$ cat src/rtl/ram_bist_pkg.sv
// Shared types, default geometry and the march background pattern for the RAM BIST controller.
`timescale 1ns/1ps
package ram_bist_pkg;

    localparam int         ADDR_W_DEF = 6;
    localparam int         DATA_W_DEF = 8;
    localparam logic [7:0] SEED_DEF   = 8'hA5;

    typedef enum logic [2:0] {
        S_IDLE,
        S_WR_UP,
        S_RD_UP,
        S_WR_DN,
        S_RD_DN,
        S_DONE
    } bist_state_t;

    // Computed at 32 bits so callers with any ADDR_W/DATA_W can truncate to their own width.
    function automatic logic [31:0] bist_pattern(input logic [31:0] seed,
                                                 input logic [31:0] a,
                                                 input logic        inv);
        logic [31:0] p;
        p = seed ^ a;
        return inv ? ~p : p;
    endfunction

endpackage

$ cat src/rtl/ram_bist_cmp.sv
// Read-compare pipeline: holds the expected data for the read in flight, counts mismatches and
// captures where the first one happened.
`timescale 1ns/1ps
module ram_bist_cmp
    import ram_bist_pkg::*;
#(
    parameter int ADDR_W = ADDR_W_DEF,
    parameter int DATA_W = DATA_W_DEF
) (
    input  logic              clk,
    input  logic              reset,
    input  logic              clear,
    input  logic              iss_valid,
    input  logic [ADDR_W-1:0] iss_addr,
    input  logic [DATA_W-1:0] iss_exp,
    input  logic              iss_phase,
    input  logic [DATA_W-1:0] dout,
    output logic [7:0]        fail_count,
    output logic [ADDR_W-1:0] first_fail_addr,
    output logic              first_fail_phase,
    output logic              any_fail_next
);

    logic              cmp_valid;
    logic [ADDR_W-1:0] cmp_addr;
    logic [DATA_W-1:0] cmp_exp;
    logic              cmp_phase;
    logic              hit;

    assign hit           = cmp_valid && (dout != cmp_exp);
    // Lets the FSM fold the compare landing on its final edge into the pass verdict.
    assign any_fail_next = hit || (fail_count != 8'd0);

    always_ff @(posedge clk or negedge reset) begin
        if (!reset) begin
            cmp_valid        <= 1'b0;
            cmp_addr         <= '0;
            cmp_exp          <= '0;
            cmp_phase        <= 1'b0;
            fail_count       <= 8'd0;
            first_fail_addr  <= '0;
            first_fail_phase <= 1'b0;
        end else if (clear) begin
            cmp_valid        <= 1'b0;
            cmp_addr         <= '0;
            cmp_exp          <= '0;
            cmp_phase        <= 1'b0;
            fail_count       <= 8'd0;
            first_fail_addr  <= '0;
            first_fail_phase <= 1'b0;
        end else begin
            cmp_valid <= iss_valid;
            cmp_addr  <= iss_addr;
            cmp_exp   <= iss_exp;
            cmp_phase <= iss_phase;
            if (hit) begin
                if (fail_count != 8'hFF)
                    fail_count <= fail_count + 8'd1;
                if (fail_count == 8'd0) begin
                    first_fail_addr  <= cmp_addr;
                    first_fail_phase <= cmp_phase;
                end
            end
        end
    end

endmodule

$ cat src/rtl/ram_bist_ctrl.sv
// Four-pass march BIST sequencer driving the 64x8 RAM; all RAM-facing outputs are posedge
// registers so they are stable across the RAM's negedge sample.
//
//   state   | meaning
//   --------+---------------------------------------------------
//   S_IDLE  | waiting for start after reset
//   S_WR_UP | writing P(a), a ascending
//   S_RD_UP | reading, expecting P(a), a ascending
//   S_WR_DN | writing ~P(a), a descending
//   S_RD_DN | reading, expecting ~P(a), a descending
//   S_DONE  | results held until next start or reset
`timescale 1ns/1ps
module ram_bist_ctrl
    import ram_bist_pkg::*;
#(
    parameter int                ADDR_W = ADDR_W_DEF,
    parameter int                DATA_W = DATA_W_DEF,
    parameter logic [DATA_W-1:0] SEED   = DATA_W'(SEED_DEF)
) (
    input  logic              clk,
    input  logic              reset,
    input  logic              start,
    output logic              busy,
    output logic              done,
    output logic              pass,
    output logic [7:0]        fail_count,
    output logic [ADDR_W-1:0] first_fail_addr,
    output logic              first_fail_phase,
    output logic              rw,
    output logic [ADDR_W-1:0] addr,
    output logic [DATA_W-1:0] din,
    input  logic [DATA_W-1:0] dout
);

    localparam logic [ADDR_W-1:0] ADDR_LAST = '1;

    bist_state_t       state;
    logic [ADDR_W-1:0] addr_inc;
    logic [ADDR_W-1:0] addr_dec;
    logic              launch;
    logic              iss_valid;
    logic [ADDR_W-1:0] iss_addr;
    logic [DATA_W-1:0] iss_exp;
    logic              iss_phase;
    logic              any_fail_next;

    assign addr_inc = addr + 1'b1;
    assign addr_dec = addr - 1'b1;
    assign launch   = start && ((state == S_IDLE) || (state == S_DONE));

    // Mirrors the FSM's next read so its expected data is registered on the same edge the read issues.
    always_comb begin
        iss_valid = 1'b0;
        iss_addr  = '0;
        iss_phase = 1'b0;
        case (state)
            S_WR_UP: if (addr == ADDR_LAST) iss_valid = 1'b1;
            S_RD_UP: if (addr != ADDR_LAST) begin
                iss_valid = 1'b1;
                iss_addr  = addr_inc;
            end
            S_WR_DN: if (addr == '0) begin
                iss_valid = 1'b1;
                iss_addr  = ADDR_LAST;
                iss_phase = 1'b1;
            end
            S_RD_DN: if (addr != '0) begin
                iss_valid = 1'b1;
                iss_addr  = addr_dec;
                iss_phase = 1'b1;
            end
            default: ;
        endcase
        iss_exp = DATA_W'(bist_pattern(32'(SEED), 32'(iss_addr), iss_phase));
    end

    always_ff @(posedge clk or negedge reset) begin
        if (!reset) begin
            state <= S_IDLE;
            busy  <= 1'b0;
            done  <= 1'b0;
            pass  <= 1'b0;
            rw    <= 1'b0;
            addr  <= '0;
            din   <= '0;
        end else begin
            case (state)
                S_IDLE, S_DONE: begin
                    if (start) begin
                        state <= S_WR_UP;
                        busy  <= 1'b1;
                        done  <= 1'b0;
                        pass  <= 1'b0;
                        rw    <= 1'b1;
                        addr  <= '0;
                        din   <= DATA_W'(bist_pattern(32'(SEED), 32'd0, 1'b0));
                    end
                end
                S_WR_UP: begin
                    if (addr == ADDR_LAST) begin
                        state <= S_RD_UP;
                        rw    <= 1'b0;
                        addr  <= '0;
                        din   <= '0;
                    end else begin
                        addr <= addr_inc;
                        din  <= DATA_W'(bist_pattern(32'(SEED), 32'(addr_inc), 1'b0));
                    end
                end
                S_RD_UP: begin
                    if (addr == ADDR_LAST) begin
                        state <= S_WR_DN;
                        rw    <= 1'b1;
                        din   <= DATA_W'(bist_pattern(32'(SEED), 32'(ADDR_LAST), 1'b1));
                    end else begin
                        addr <= addr_inc;
                    end
                end
                S_WR_DN: begin
                    if (addr == '0) begin
                        state <= S_RD_DN;
                        rw    <= 1'b0;
                        addr  <= ADDR_LAST;
                        din   <= '0;
                    end else begin
                        addr <= addr_dec;
                        din  <= DATA_W'(bist_pattern(32'(SEED), 32'(addr_dec), 1'b1));
                    end
                end
                S_RD_DN: begin
                    if (addr == '0) begin
                        state <= S_DONE;
                        busy  <= 1'b0;
                        done  <= 1'b1;
                        pass  <= !any_fail_next;
                    end else begin
                        addr <= addr_dec;
                    end
                end
                default: begin
                    state <= S_IDLE;
                    busy  <= 1'b0;
                    rw    <= 1'b0;
                    addr  <= '0;
                    din   <= '0;
                end
            endcase
        end
    end

    ram_bist_cmp #(
        .ADDR_W (ADDR_W),
        .DATA_W (DATA_W)
    ) u_cmp (
        .clk              (clk),
        .reset            (reset),
        .clear            (launch),
        .iss_valid        (iss_valid),
        .iss_addr         (iss_addr),
        .iss_exp          (iss_exp),
        .iss_phase        (iss_phase),
        .dout             (dout),
        .fail_count       (fail_count),
        .first_fail_addr  (first_fail_addr),
        .first_fail_phase (first_fail_phase),
        .any_fail_next    (any_fail_next)
    );

endmodule

$ cat config.mk
export PLATFORM = ihp-sg13g2
export DESIGN_NAME = ram_bist_ctrl
export DESIGN_NICKNAME = d
export VERILOG_FILES = /design/src/rtl/ram_bist_pkg.sv /design/src/rtl/ram_bist_cmp.sv /design/src/rtl/ram_bist_ctrl.sv
export SDC_FILE = /design/constraint.sdc
export NUM_CORES = 1
export LEC_CHECK = 0
export BUFFER_PORTS_ARGS = -buffer_cell sg13g2_buf_2
export CORE_UTILIZATION = 45
export DETAILED_ROUTE_END_ITERATION = 12
export PLACE_DENSITY = 0.75
export SLEW_MARGIN = 15
export SYNTH_ARGS = -nofsm -noshare
export SYNTH_HDL_FRONTEND = slang
export SYNTH_SLANG_ARGS = --single-unit
export TNS_END_PERCENT = 30
$ cat constraint.sdc
create_clock -name clk -period 2.1 [get_ports clk]
set_clock_uncertainty 0.1 [all_clocks]
set_input_delay 0.315 -clock clk [delete_from_list [all_inputs] [get_ports clk]]
set_output_delay 0.315 -clock clk [all_outputs]
set_load 0.01 [all_outputs]
* Yosys cells after proc, flatten, opt, wreduce, memory -nomap -nowiden
Index checks and enable logic that the tools add are counted.
** Cells by class
- Eq/ne operators :: 16
- Add/subtract/negate cells :: 3
- Div/mod/pow operators :: 0
- $lt $le $gt $ge :: 0
- Reductions and logical operators :: 24
- Muxes and demuxes :: 52
- Shift-type cells :: 0
- Multiply operators :: 0
- Bitwise operators :: 7
** Operator list (count)
- $mux 6 :: 12
- $mux 8 :: 9
- $pmux 8 s5 :: 1
- $pmux 6 s5 :: 1
- $pmux 6 s3 :: 1
- $mux 1 :: 16
- $not 8->8 :: 2
- $mux 3 :: 5
- $pmux 3 s5 :: 1
- $ne 2x2->1 const B :: 7
- $not 3->4 :: 3
- $reduce_and 3->1 :: 4
- $reduce_and 5->1 :: 2
- $add 8x1->8 const B :: 1
- $logic_not 8->1 :: 1
- $ne 8x8->1 :: 1
- $ne 8x8->1 const B :: 1
- $reduce_bool 2->1 :: 4
- $reduce_bool 8->1 :: 1
- $add 6x1->6 const B :: 1
- $eq 3x2->1 const B :: 2
- $eq 3x3->1 const B :: 2
- $eq 6x6->1 const B :: 1
- $logic_not 6->1 :: 1
- 16 further kinds :: 22
** Storage, ports and cells
- Word-level logic and storage cells :: 116
- Bits in registers :: 52
- Output and inout bits :: 33
- Input port bits :: 11
- RAM bits :: 0
- Bits in latches :: 0
- Memories kept :: 0
- Bits in read-only memories :: 0

* Logic depth before layout (Yosys ltp)
Gate-level depths: netlist (run 1).
- Word-level depth :: 7
- Mapped depth :: 8
- Mapped depth without buffers :: 6

* Cells and area by module
A second synthesis (run 1) with hierarchy kept.
** Second synthesis, totals
- Cells, all modules :: 389
- Area, all modules :: 5901.7 um^2
** By module, submodules not included
- ram_bist_ctrl :: times used 1, area an instance 3412.3 um^2, cells an instance 263, seq. area each 1028.8 um^2
- ram_bist_cmp :: times used 1, area an instance 2489.4 um^2, cells an instance 126, seq. area each 1518.7 um^2

* Worst setup path before layout (run 1)
No wires, ideal clock.
- Kind :: input -> register
- Start point :: input dout[1]
- End point :: register u_cmp.fail_count[3]
- Path slack :: 0.748 ns
- Library setup time :: 0.122 ns
- Path buffers :: 1
- Data required time :: 1.878 ns
- Data arrival time :: 1.130 ns
- Cell stages on the path :: 6
- Cells stage by stage :: xor2_1 -> nor4_1 -> a221oi_1 -> buf_1 -> nand4_1 -> mux2_1
** Between the ends
- Longest elaborated chain between the ends :: 4
** RTL lines
- from (decl) :: RTL line ram_bist_ctrl.sv:32 : input logic [DATA_W-1:0] dout
- $ne 8x8->1 :: RTL line ram_bist_cmp.sv:30 : assign hit = cmp_valid && (dout != cmp_exp);
- $logic_and 1x1->1 :: RTL line ram_bist_cmp.sv:30
- $reduce_bool 2->1 (no source line)
- $reduce_and 2->1 (no source line)
- to (signal assigned) :: RTL line ram_bist_cmp.sv:58 : fail_count <= fail_count + 8'd1;
- to (decl) :: RTL line ram_bist_cmp.sv:18 : output logic [7:0] fail_count,
Every way passes these cells.
A chain may end at the register's enable or synchronous reset.

* Worst setup path after layout (run 1)
- Start point :: register state[0]
- End point :: register u_cmp.cmp_exp[2]
** Between the ends
- Longest elaborated chain between the ends :: 6
- Elaborated cells between the ends (all ways) :: 13
- Classes of those cells :: eq/ne: 4; mux: 4; bitwise: 2; reduce/logical: 3
** RTL lines
- from (decl) :: RTL line ram_bist_ctrl.sv:37 : bist_state_t state;
- from (signal assigned) :: RTL line ram_bist_ctrl.sv:79 : state <= S_IDLE;
- from (signal assigned) :: RTL line ram_bist_ctrl.sv:90 : state <= S_WR_UP;
- from (signal assigned) :: RTL line ram_bist_ctrl.sv:101 : state <= S_RD_UP;
- $eq 3x3->1 or $eq 3x2->1 (tied branches) :: RTL line ram_bist_ctrl.sv:56 : case (state)
- $pmux 6 s3 :: RTL line ram_bist_ctrl.sv:56
- $not 3->4 (no source line)
- $not 8->8 :: RTL line ram_bist_pkg.sv:24 : return inv ? ~p : p;
- $mux 8 :: RTL line ram_bist_pkg.sv:24
- $mux 8 * :: RTL line ram_bist_cmp.sv:43 : end else if (clear) begin
- to (signal assigned) :: RTL line ram_bist_cmp.sv:54 : cmp_exp <= iss_exp;
- to (decl) :: RTL line ram_bist_cmp.sv:26 : logic [DATA_W-1:0] cmp_exp;
Mark *: on every way between the ends. The rest lies on a longest branch, timed or not.

==> results of run 1 <==
[worst register-to-register path, delay by kind of cell, from the launching register on]
kind | cells | stage delay (ns)
buf+inv | 1 | 0.18
flops | 1 | 0.26
compound gates | 1 | 0.19
simple gates | 4 | 0.80
[registers in the layout, indices dropped and copies added (netlist names)]
register and flops:
addr 6, busy 1, din 8, done 1
pass 1, rw 1, state 3, u_cmp.cmp_addr 6
u_cmp.cmp_exp 8, u_cmp.cmp_valid 1, u_cmp.fail_count 8, u_cmp.first_fail_addr 6
u_cmp.first_fail_phase 1
[routing by layer]
layer | global-route usage, % | vias up | part of all wire (%)
Metal2 | 19.0 | 1376 | 49
Metal1 | - | 1520 | -
Metal5 | 0 | - | 0
Metal4 | 0 | 0 | 4.7
Metal3 | 12.0 | 91 | 46
[metrics by stage]
step | util [%] | setup slack (ns) | instances
2_1_floorplan | - | 0.748 | 381
3_3_place_gp | 49.7 | 0.487 | 434
3_5_place_dp | 49.7 | 0.411 | 434
4_1_cts | 51.0 | 0.485 | 448
5_1_grt | 51.0 | 0.359 | 448
6_report | 51.0 | 0.437 | 448
[power breakdown]
group          switching, mW  total (mW)  internal (mW)
logic                  0.775        1.25          0.478
clock network          0.226       0.392          0.166
registers              0.112        1.68           1.57
[cell usage in the layout, fill, tap and decap left out, types with 3 or more instances in the layout]
cell type and count:
sg13g2_dfrbpq_1 51, sg13g2_and4_1 3, sg13g2_buf_1 35, sg13g2_buf_2 43, sg13g2_a21o_1 3, sg13g2_nand4_1 7
sg13g2_or2_1 3, sg13g2_nor4_2 3, sg13g2_inv_1 20, sg13g2_a22oi_1 14, sg13g2_and2_1 9, sg13g2_nor2_1 39
sg13g2_buf_4 9, sg13g2_xor2_1 9, sg13g2_nor3_1 11, sg13g2_nand2_1 34, sg13g2_a21oi_1 34, sg13g2_mux2_1 7
sg13g2_o21ai_1 39, sg13g2_nand2b_1 23, sg13g2_nand3b_1 3, sg13g2_a221oi_1 10, sg13g2_nand3_1 11, sg13g2_xnor2_1 7
sg13g2_nor4_1 11
[worst min-delay path by stage]
stage,slack (ns),end,depth (start not counted)
floorplan,0.16,u_cmp.first_fail_addr[0]$_DFFE_PN0P_,2
global placement,0.17,u_cmp.first_fail_addr[5]$_DFFE_PN0P_,2
detailed placement,0.17,u_cmp.first_fail_addr[1]$_DFFE_PN0P_,2
CTS,0.17,din[7]$_DFFE_PN0P_,1
global route,0.15,din[7]$_DFFE_PN0P_,1
finish,0.17,din[7]$_DFFE_PN0P_,1
[final cells by class]
type / count / area [um2] / area share [%]
multi-input cells: 289 / 2860 / 45.8
flip-flops and latches: 51 / 2500 / 40.0
repair buffers: 78 / 644 / 10.3
clock buffers: 9 / 131 / 2.09
inverters: 16 / 88.9 / 1.42
clock inverters: 5 / 27.2 / 0.436
[cell families (layout without fill, tap and decap cells)]
| family | Yosys count | after routing | share of synthesized area, % |
|---|---|---|---|
| XOR/XNOR | 16 | 16 | 4.09 |
| flip-flops | 51 | 51 | 44.0 |
| AO/OA/AOI/OAI | 100 | 100 | 17.6 |
| buffers and inverters | 41 | 108 | 5.72 |
| AND/OR/NAND/NOR | 166 | 166 | 26.4 |
| multiplexers | 7 | 7 | 2.24 |
==> reports/qor.yml, run 1 <==
outcome: "completed"
clk_transition_reported_paths_ns: 0.06
floorplan.die.width_um: 147
timing.hold.worst.class: "input pin to async pin"
timing.reg2reg.setup_slack_ns: 0.44
standard_cell_with_the_maximum_stage_delay_on_the_critical_path: "sg13g2_nor2_1"
grt_start_max_net_pins: 9
reg2regPathDepth: 6
taps: 0
final.min_clock_period_ns: 1.66
setup_viol: 0
place.detailed.hpwl_mm: 8.99
placement.io_buffers: 43
fin_area_um2: 6250
finalMaxSlewViolations: 0
synth_largest_area_cell: "sg13g2_dfrbpq_1"
top_fanout_value_on_the_critical_path: 8
max_freq_mhz: 601
critPathLaunchType: "register"
floorplan.initialDensity_pct: 46.4
synth.cell_area_um2: 5680
power_density_nw_per_um2: 532
antenna_found_initial: 0
synth_cells: 381
worst-slew-pin-transition_ns: 0.515
finalHoldViolations: 0
ant_nets: 0
num_io_pins: 44
category_of_the_most_critical_setup_path: "register to register"
placedInstanceArea_um2: 6090
number_of_global_route_vias_before_repair: 2992
sequential_fraction_of_the_synthesis_area_pct: 44.0
vias_per_cell: 6.67
clockBufferDepth: 2
wl_metal2_mm: 5.69
reg2reg_to: "u_cmp.cmp_exp[2]$_DFF_PN0_"
core.rowCount: 29
wl_metal4_um: 553
worstPathCellList: "buf_1 -> nand2b_1 -> nor2_1 -> nand2_1 -> a221oi_1 -> nor4_1"
n_antenna_cell: 0
ys.flop_type: "sg13g2_dfrbpq_1"
critPathCapture: "u_cmp.cmp_exp[2]$_DFF_PN0_"
unrepaired_setup_endpoints_after_global_routing: "no"
gpl.final_weighted_congestion: 0.503
nets: 456
chipHeight_um: 147
rr_startpoint: "state[0]$_DFFE_PN0P_"
clock_tree.htree_level_count: 3
globalRoute.totalOverflow: 0
post_cts_hold_buffer_count: 0
cts_buffers: 9
critPathTopFamily: "simple AND/OR/NAND/NOR gates"
cp_data_arrival_time_ns: 1.67
relative_area_change_from_synthesis_to_final_layout_pct: 9.96
path_depth: 6
wl_per_cell_um: 26.0
tns_ns: 0
layout.filler_cells: 733
hold_ws_ns: 0.170
synth-seq-cells: 51
routed_wirelength_mm: 11.7
grt.total_usage_pct: 7.55
clock_latency_ns: 0.24
design_power_total_mw: 3.33
syn-num-nets: 392
dr.first_iter.drc_count: 184
wire_length_of_the_first_global_routing_pass_mm: 18.9
post-route-drc-count: 0
crit_path_end_kind: "register"
yosysTopAreaCellShare_pct: 44.0
timing.critical_path.buf_inv: 1
max_slew_margin_pct: 79.5
die_ar_um2: 21700
root_buffer: "sg13g2_buf_4"
setup.worst_path.start: "state[0]$_DFFE_PN0P_"
post-cts-setup-buffers: 0
drt_pre_antenna_iters: 4
tritoncts: "built"
slowest_delay_ns: 0.30
synthesis.area_per_instance_um2: 14.9
min_period_over_period_pct: 79.2
post_cts_resize_count: 0
post-synth-top-count-cell: "sg13g2_dfrbpq_1"
library_cells_used_by_synthesis: 33
synth.yosys.warnings: 1
fanout_violations: 0
drv.max_cap_violation_count: 0
dr_wl_metal3_mm: 5.41
via_count: 2987
core_area_um2: 12300
synth_area_leaders: "sg13g2_dfrbpq_1 44%, sg13g2_o21ai_1 6.2%, sg13g2_a21oi_1 5.4%"
synth_commonest_cells: "51 x sg13g2_dfrbpq_1, 39 x sg13g2_nor2_1, 39 x sg13g2_o21ai_1"
layout-drive-gt1-share_pct: 12.9
vdd_ir_drop_max_uv: 9890
cts.sink_count: 51
p_leak_nw: 398
worstPathRequired_ns: 2.11
Note: power is estimated with default switching activity, not from simulation.
==> inputs of run 2 (changes only) <==
--- a/config.mk
+++ b/config.mk
@@ -5,10 +5,11 @@
 export SDC_FILE = /design/constraint.sdc
 export NUM_CORES = 1
 export LEC_CHECK = 0
+export ABC_AREA = 1
 export BUFFER_PORTS_ARGS = -buffer_cell sg13g2_buf_2
 export CORE_UTILIZATION = 45
 export DETAILED_ROUTE_END_ITERATION = 12
-export PLACE_DENSITY = 0.75
+export PLACE_DENSITY = 0.77
 export SLEW_MARGIN = 15
 export SYNTH_ARGS = -nofsm -noshare
 export SYNTH_HDL_FRONTEND = slang
==> constraint.sdc (replaced) <==
create_clock -name clk -period 1.7 [get_ports clk]
set_clock_uncertainty 0.1 [all_clocks]
set_input_delay 0.255 -clock clk [delete_from_list [all_inputs] [get_ports clk]]
set_output_delay 0.255 -clock clk [all_outputs]
set_load 0.01 [all_outputs]
==> reports/qor.yml, run 2 <==
outcome: "completed"
critPathLaunchType: "register"
routed_wirelength_mm: 9.01  # -23%
layout.cells.most_common: "sg13g2_nand2_1"
max_slew_margin_pct: 85.6  # +6.1 points
category_of_the_most_critical_setup_path: "register to register"
tns_ns: 0  # unchanged
relative_area_change_from_synthesis_to_final_layout_pct: 13.8
clock_tree.htree_level_count: 3  # unchanged
core.rowCount: 27  # -6.9%
synth_simple_gate_area_share_pct: 33.2  # +6.7 points
setup_viol: 0  # unchanged
num_io_pins: 44  # unchanged
globalRoute.totalOverflow: 0  # unchanged
ant_nets: 0  # unchanged
clock_latency_ns: 0.24  # about the same
antenna_found_initial: 0  # unchanged
crit_path_end_kind: "register"
timing.hold.worst.class: "input pin to async pin"
synth_area_leaders: "sg13g2_dfrbpq_1 51%, sg13g2_nand2_1 13%, sg13g2_nand3_1 5.8%"
leading_cell_types_in_the_layout_fill_and_taps_excluded: "88 x sg13g2_nand2_1, 51 x sg13g2_dfrbpq_1, 45 x sg13g2_buf_2"
vias_per_cell: 5.82  # -13%
top_fanout_value_on_the_critical_path: 8  # unchanged
wire_length_of_the_first_global_routing_pass_mm: 14.5  # -23%
global_route_track_usage_on_metal2_pct: 16.6  # -2.3 points
final.min_clock_period_ns: 1.55  # -0.113 ns
area_fraction_in_compound_gates_after_synthesis_pct: 8.34  # -9.2 points
synthXorXnorAreaFrac_pct: 1.79  # -2.3 points
fanout_violations: 0  # unchanged
post-synth-top-count-cell: "sg13g2_nand2_1"
min_period_over_period_pct: 91.2  # +12 points
drt_pre_antenna_iters: 4  # unchanged
via_count: 2420  # -19%
synth-seq-cells: 51  # unchanged
tritoncts: "built"
dr.first_iter.drc_count: 110  # -40%
sequential_fraction_of_the_synthesis_area_pct: 51.3  # +7.3 points
floorplan.die.width_um: 139  # -5.6%
largest_family_of_logic_cells_by_synthesized_area: "simple AND/OR/NAND/NOR gates"
groute.layer.metal4.usage_pct: 0.0241  # +0.024 points
synth_largest_area_cell: "sg13g2_dfrbpq_1"
synth_cells: 341  # -10%
number_of_global_route_vias_before_repair: 2390  # -20%
use_metal3_pct: 10.3  # -1.7 points
top_regs: "din (8), u_cmp.cmp_exp (8), u_cmp.fail_count (8)"
cp_data_arrival_time_ns: 1.58  # -0.09 ns
library_cells_used_by_synthesis: 24  # -27%
n_antenna_cell: 0  # unchanged
worst-slew-pin-transition_ns: 0.361  # -0.154 ns
max_freq_mhz: 645  # +7.3%
cell_count_after_placement: 400  # -7.8%
worstPathRequired_ns: 1.73  # -0.38 ns
grt_start_max_net_pins: 9  # unchanged
synthesis.area_per_instance_um2: 14.3  # -4.2%
synth.yosys.warnings: 1  # unchanged
layout.filler_cells: 646  # -12%
die_ar_um2: 19300  # -11%
design_power_total_mw: 4.35  # +31%
finalHoldViolations: 0  # unchanged
syn-num-nets: 352  # -10%
floorplan.initialDensity_pct: 46.1  # -0.30 points
share_of_cell_area_taken_by_muxes_after_synthesis_pct: 0  # -2.2 points
synth.cell_area_um2: 4870  # -14%
post_cts_hold_buffer_count: 0  # unchanged
post-route-drc-count: 0  # unchanged
vdd_ir_drop_max_uv: 6430  # -35%
taps: 0  # unchanged
grt_busiest_layer: "Metal2"
cts_buffers: 9  # unchanged
core_area_um2: 10600  # -14%
nets: 424  # -7.0%
cts.sink_count: 51  # unchanged
chipHeight_um: 139  # -5.6%
root_buffer: "sg13g2_buf_4"
finalMaxSlewViolations: 0  # unchanged
ys.flop_type: "sg13g2_dfrbpq_1"
gpl.final_weighted_congestion: 0.466  # -7.3%
place.detailed.hpwl_mm: 7.21  # -20%
drv.max_cap_violation_count: 0  # unchanged
placement.io_buffers: 43  # unchanged
power_density_nw_per_um2: 784  # +47%
grt.total_usage_pct: 6.55  # -1.0 points
clockBufferDepth: 2  # unchanged
hold_ws_ns: 0.160  # -0.0101 ns
p_leak_nw: 333  # -16%
yosysTopAreaCellShare_pct: 51.3  # +7.3 points
synth_commonest_cells: "88 x sg13g2_nand2_1, 51 x sg13g2_dfrbpq_1, 39 x sg13g2_inv_1"
clk_transition_reported_paths_ns: 0.06  # about the same
layout-drive-gt1-share_pct: 16.6  # +3.6 points
post_layout_instance_count_excluding_filler_cells: 416  # -7.1%
wl_per_cell_um: 21.6  # -17%
-- run 2: cell count changes after synthesis, moves of 11 or more --
| cell | before | now |
|---|---|---|
| sg13g2_a21oi_1 | 34 | 13 |
| sg13g2_buf_1 | 17 | 2 |
| sg13g2_inv_1 | 15 | 39 |
| sg13g2_nand2_1 | 34 | 88 |
| sg13g2_nand2b_1 | 23 | 9 |
| sg13g2_nand3_1 | 11 | 31 |
| sg13g2_nor4_1 | 11 | 0 |
| sg13g2_o21ai_1 | 39 | 23 |
-- run 2: cell families (layout without fill, tap and decap cells) --
kind of cell,after synthesis,count (layout)
AO/OA/AOI/OAI,43,43
buffers and inverters,45,120
flip-flops,51,51
AND/OR/NAND/NOR,196,196
XOR/XNOR,6,6
-- run 2: worst max-delay path: stages, from the launching register on --
cell	delay, ns
sg13g2_dfrbpq_1	0.29
sg13g2_nand2_2	0.12
sg13g2_nor3_2	0.16
sg13g2_nand3_1	0.18
sg13g2_buf_1	0.12
sg13g2_nand2_2	0.05
sg13g2_nand3_1	0.11
sg13g2_buf_1	0.15
sg13g2_o21ai_1	0.11
sg13g2_nand2_1	0.06
-- run 2: final timing paths --
check | start | endpoint | slack (ns) | depth (start not counted)
worst max-delay path | addr[0]$_DFFE_PN0P_ | rw$_DFFE_PN0P_ | 0.15 | 9
worst min-delay path | reset | din[2]$_DFFE_PN0P_ | 0.16 | 1
worst max register to register | addr[0]$_DFFE_PN0P_ | rw$_DFFE_PN0P_ | 0.15 | 9
worst min register to register | u_cmp.cmp_addr[3]$_DFF_PN0_ | u_cmp.first_fail_addr[3]$_DFFE_PN0P_ | 0.18 | 2
max in group asynchronous | reset | u_cmp.fail_count[4]$_DFFE_PN0P_ | 0.90 | 3
min in group clk | u_cmp.cmp_addr[3]$_DFF_PN0_ | u_cmp.first_fail_addr[3]$_DFFE_PN0P_ | 0.18 | 2
-- run 2: final cells by class --
type	count	area, um2	share of cell area, %
flip-flops and latches	51	2500	45.0
multi-input cells	245	2110	38.0
repair buffers	65	553	9.98
inverters	41	227	4.09
clock buffers	9	131	2.36
clock inverters	5	27.2	0.491
-- run 2: layer usage --
layer,share of wire (%),wire (um)
Metal4,3.9,355
Metal3,43,3860
Metal5,0,0
Metal2,53,4790
-- run 2: where the power goes --
| part | switching [mW] | internal, mW |
|---|---|---|
| clock | 0.265 | 0.204 |
| sequential | 0.178 | 2.18 |
| combinational | 0.974 | 0.549 |
| total | 1.42 | 2.93 |
-- run 2: timing repair --
action / CTS / global route
setup endpoints to repair: 0 / 4
endpoints found under the hold margin: 0 / 0
setup buffers: 0 / 2
gates resized for setup: 0 / 0
-- run 2: metrics by stage --
step	utilization, %	setup slack (ns)	instance area, um2
3_5_place_dp	50.8	0.158	5370
5_1_grt	52.4	-0.000112	5550
4_1_cts	52.3	0.128	5530
3_3_place_gp	50.8	0.268	5370
2_1_floorplan	-	0.392	4870
6_report	52.4	0.150	5550
==> inputs of run 3 (changes only) <==
--- a/config.mk
+++ b/config.mk
@@ -7,9 +7,9 @@
 export LEC_CHECK = 0
 export ABC_AREA = 1
 export BUFFER_PORTS_ARGS = -buffer_cell sg13g2_buf_2
-export CORE_UTILIZATION = 45
+export CORE_UTILIZATION = 57
 export DETAILED_ROUTE_END_ITERATION = 12
-export PLACE_DENSITY = 0.77
+export PLACE_DENSITY = 0.92
 export SLEW_MARGIN = 15
 export SYNTH_ARGS = -nofsm -noshare
 export SYNTH_HDL_FRONTEND = slang
==> reports/qor.yml, run 3 (synthesis gave the netlist of run 2 again) <==
grt_start_max_net_pins: 9  # unchanged
rr_startpoint: "addr[0]$_DFFE_PN0P_"
setup.worst_path.start: "addr[0]$_DFFE_PN0P_"
min_period_over_period_pct: 92.2  # +0.97 points
dr_wl_metal3_mm: 3.65  # -5.5%
power_density_nw_per_um2: 788  # +0.52%
taps: 0  # unchanged
max_slew_margin_pct: 85.1  # -0.53 points
nets: 428  # +0.94%
critPathCapture: "rw$_DFFE_PN0P_"
root_buffer: "sg13g2_buf_4"
fanout_violations: 0  # unchanged
max_freq_mhz: 638  # -1.0%
worstPathCellList: "nand2_2 -> nor3_2 -> nand3_1 -> nand2_2 -> nand3_1 -> buf_1 -> nor2_1 -> nand2_1 -> nand2_1"
path_depth: 9  # unchanged
layout.cells.most_common: "sg13g2_nand2_1"
layout-drive-gt1-share_pct: 16.4  # -0.16 points
drv.max_cap_violation_count: 0  # unchanged
tritoncts: "built"
hold_ws_ns: 0.143  # -0.0170 ns
critPathTopFamily: "simple AND/OR/NAND/NOR gates"
wl_metal2_mm: 4.89  # +2.2%
finalMaxSlewViolations: 0  # unchanged
finalHoldViolations: 0  # unchanged
wire_length_of_the_first_global_routing_pass_mm: 14.4  # -0.79%
worstPathRequired_ns: 1.72  # about the same
tns_ns: 0  # unchanged
top_fanout_value_on_the_critical_path: 6  # -2
cp_data_arrival_time_ns: 1.58  # about the same
top_regs: "din (8), u_cmp.cmp_exp (8), u_cmp.fail_count (8)"
n_antenna_cell: 0  # unchanged
reg2regPathDepth: 9  # unchanged
p_leak_nw: 202  # -39%
floorplan.die.width_um: 127  # -8.3%
chipHeight_um: 127  # -8.3%
timing.critical_path.buf_inv: 1  # -1
number_of_global_route_vias_before_repair: 2400  # +0.42%
floorplan.initialDensity_pct: 58.3  # +12 points
setup_viol: 0  # unchanged
clockBufferDepth: 2  # unchanged
num_io_pins: 44  # unchanged
via_count: 2528  # +4.5%
final.min_clock_period_ns: 1.57  # +0.0164 ns
top_routing_layer_in_use: "Metal5"
die_ar_um2: 16200  # -16%
crit_path_end_kind: "register"
dr.first_iter.drc_count: 156  # +42%
clock_latency_ns: 0.23  # about the same
clk_transition_reported_paths_ns: 0.05  # about the same
vdd_ir_drop_max_uv: 9450  # +47%
cts_buffers: 9  # unchanged
worst-slew-pin-transition_ns: 0.374  # +0.0134 ns
unrepaired_setup_endpoints_after_global_routing: "no"
leading_cell_types_in_the_layout_fill_and_taps_excluded: "88 x sg13g2_nand2_1, 51 x sg13g2_dfrbpq_1, 45 x sg13g2_buf_2"
reg2reg_to: "rw$_DFFE_PN0P_"
post-route-drc-count: 0  # unchanged
critPathLaunchType: "register"
vias_per_cell: 6.02  # +3.5%
cts.sink_count: 51  # unchanged
placement.io_buffers: 43  # unchanged
core_area_um2: 8360  # -21%
outcome: "completed"
place.detailed.hpwl_mm: 7.30  # +1.3%
drt_pre_antenna_iters: 4  # unchanged
category_of_the_most_critical_setup_path: "register to register"
routed_wirelength_mm: 9.12  # +1.3%
core.rowCount: 24  # -11%
antenna_found_initial: 0  # unchanged
globalRoute.totalOverflow: 0  # unchanged
timing.reg2reg.setup_slack_ns: 0.13  # -0.02 ns
post_cts_hold_buffer_count: 0  # unchanged
gpl.final_weighted_congestion: 0.464  # -0.43%
wl_metal4_um: 550  # +55%
relative_area_change_from_synthesis_to_final_layout_pct: 14.4
standard_cell_with_the_maximum_stage_delay_on_the_critical_path: "sg13g2_dfrbpq_1"
timing.hold.worst.class: "input pin to async pin"
grt.total_usage_pct: 7.91  # +1.4 points
clock_tree.htree_level_count: 3  # unchanged
ant_nets: 0  # unchanged
wl_per_cell_um: 21.7  # +0.33%
slowest_delay_ns: 0.26  # -0.03 ns
run 3: changes by cell type in the layout (fill, tap and decap cells not counted), sizes merged:
cell,before,now
buf,74,78
run 3: worst min path at each step:
stage,slack [ns],endpoint
after CTS,0.14,addr[5]$_DFFE_PN0P_
after floorplan,0.17,u_cmp.first_fail_addr[0]$_DFFE_PN0P_
final,0.14,addr[5]$_DFFE_PN0P_
after detailed placement,0.18,u_cmp.first_fail_addr[0]$_DFFE_PN0P_
after global placement,0.18,u_cmp.first_fail_addr[0]$_DFFE_PN0P_
after global routing,0.13,addr[5]$_DFFE_PN0P_
run 3: metrics by stage:
step	total power [mW]	instances	utilization [%]	cell area, um2	worst slack, ns
6_report	4.39	420	66.7	5580	0.133
3_5_place_dp	3.90	401	64.4	5380	0.125
3_3_place_gp	3.84	401	64.4	5380	0.264
4_1_cts	4.36	415	66.3	5540	0.103
5_1_grt	4.66	420	66.7	5580	0.0326
2_1_floorplan	3.36	341	-	4870	0.392
run 3: final cells by class:
class / instances / area [um2]
clock buffers: 9 / 131
clock inverters: 5 / 27.2
fillers: 422 / 2790
inverters: 41 / 227
multi-input cells: 245 / 2110
flip-flops and latches: 51 / 2500
repair buffers: 69 / 582
run 3: power breakdown:
part | switching [mW] | internal (mW)
registers | 0.180 | 2.18
clock network | 0.256 | 0.204
logic | 0.998 | 0.575
total | 1.44 | 2.96
run 3: timing repair:
action | in CTS | in global routing
gates resized for setup | 0 | 0
setup buffers | 0 | 5
endpoints found under the setup margin | 0 | 2
run 3: routing by layer:
metal | up-vias | GRT usage (%)
Metal5 | - | 0
Metal2 | 1112 | 21.5
Metal4 | 2 | 0.118
Metal1 | 1302 | -
Metal3 | 112 | 11.3
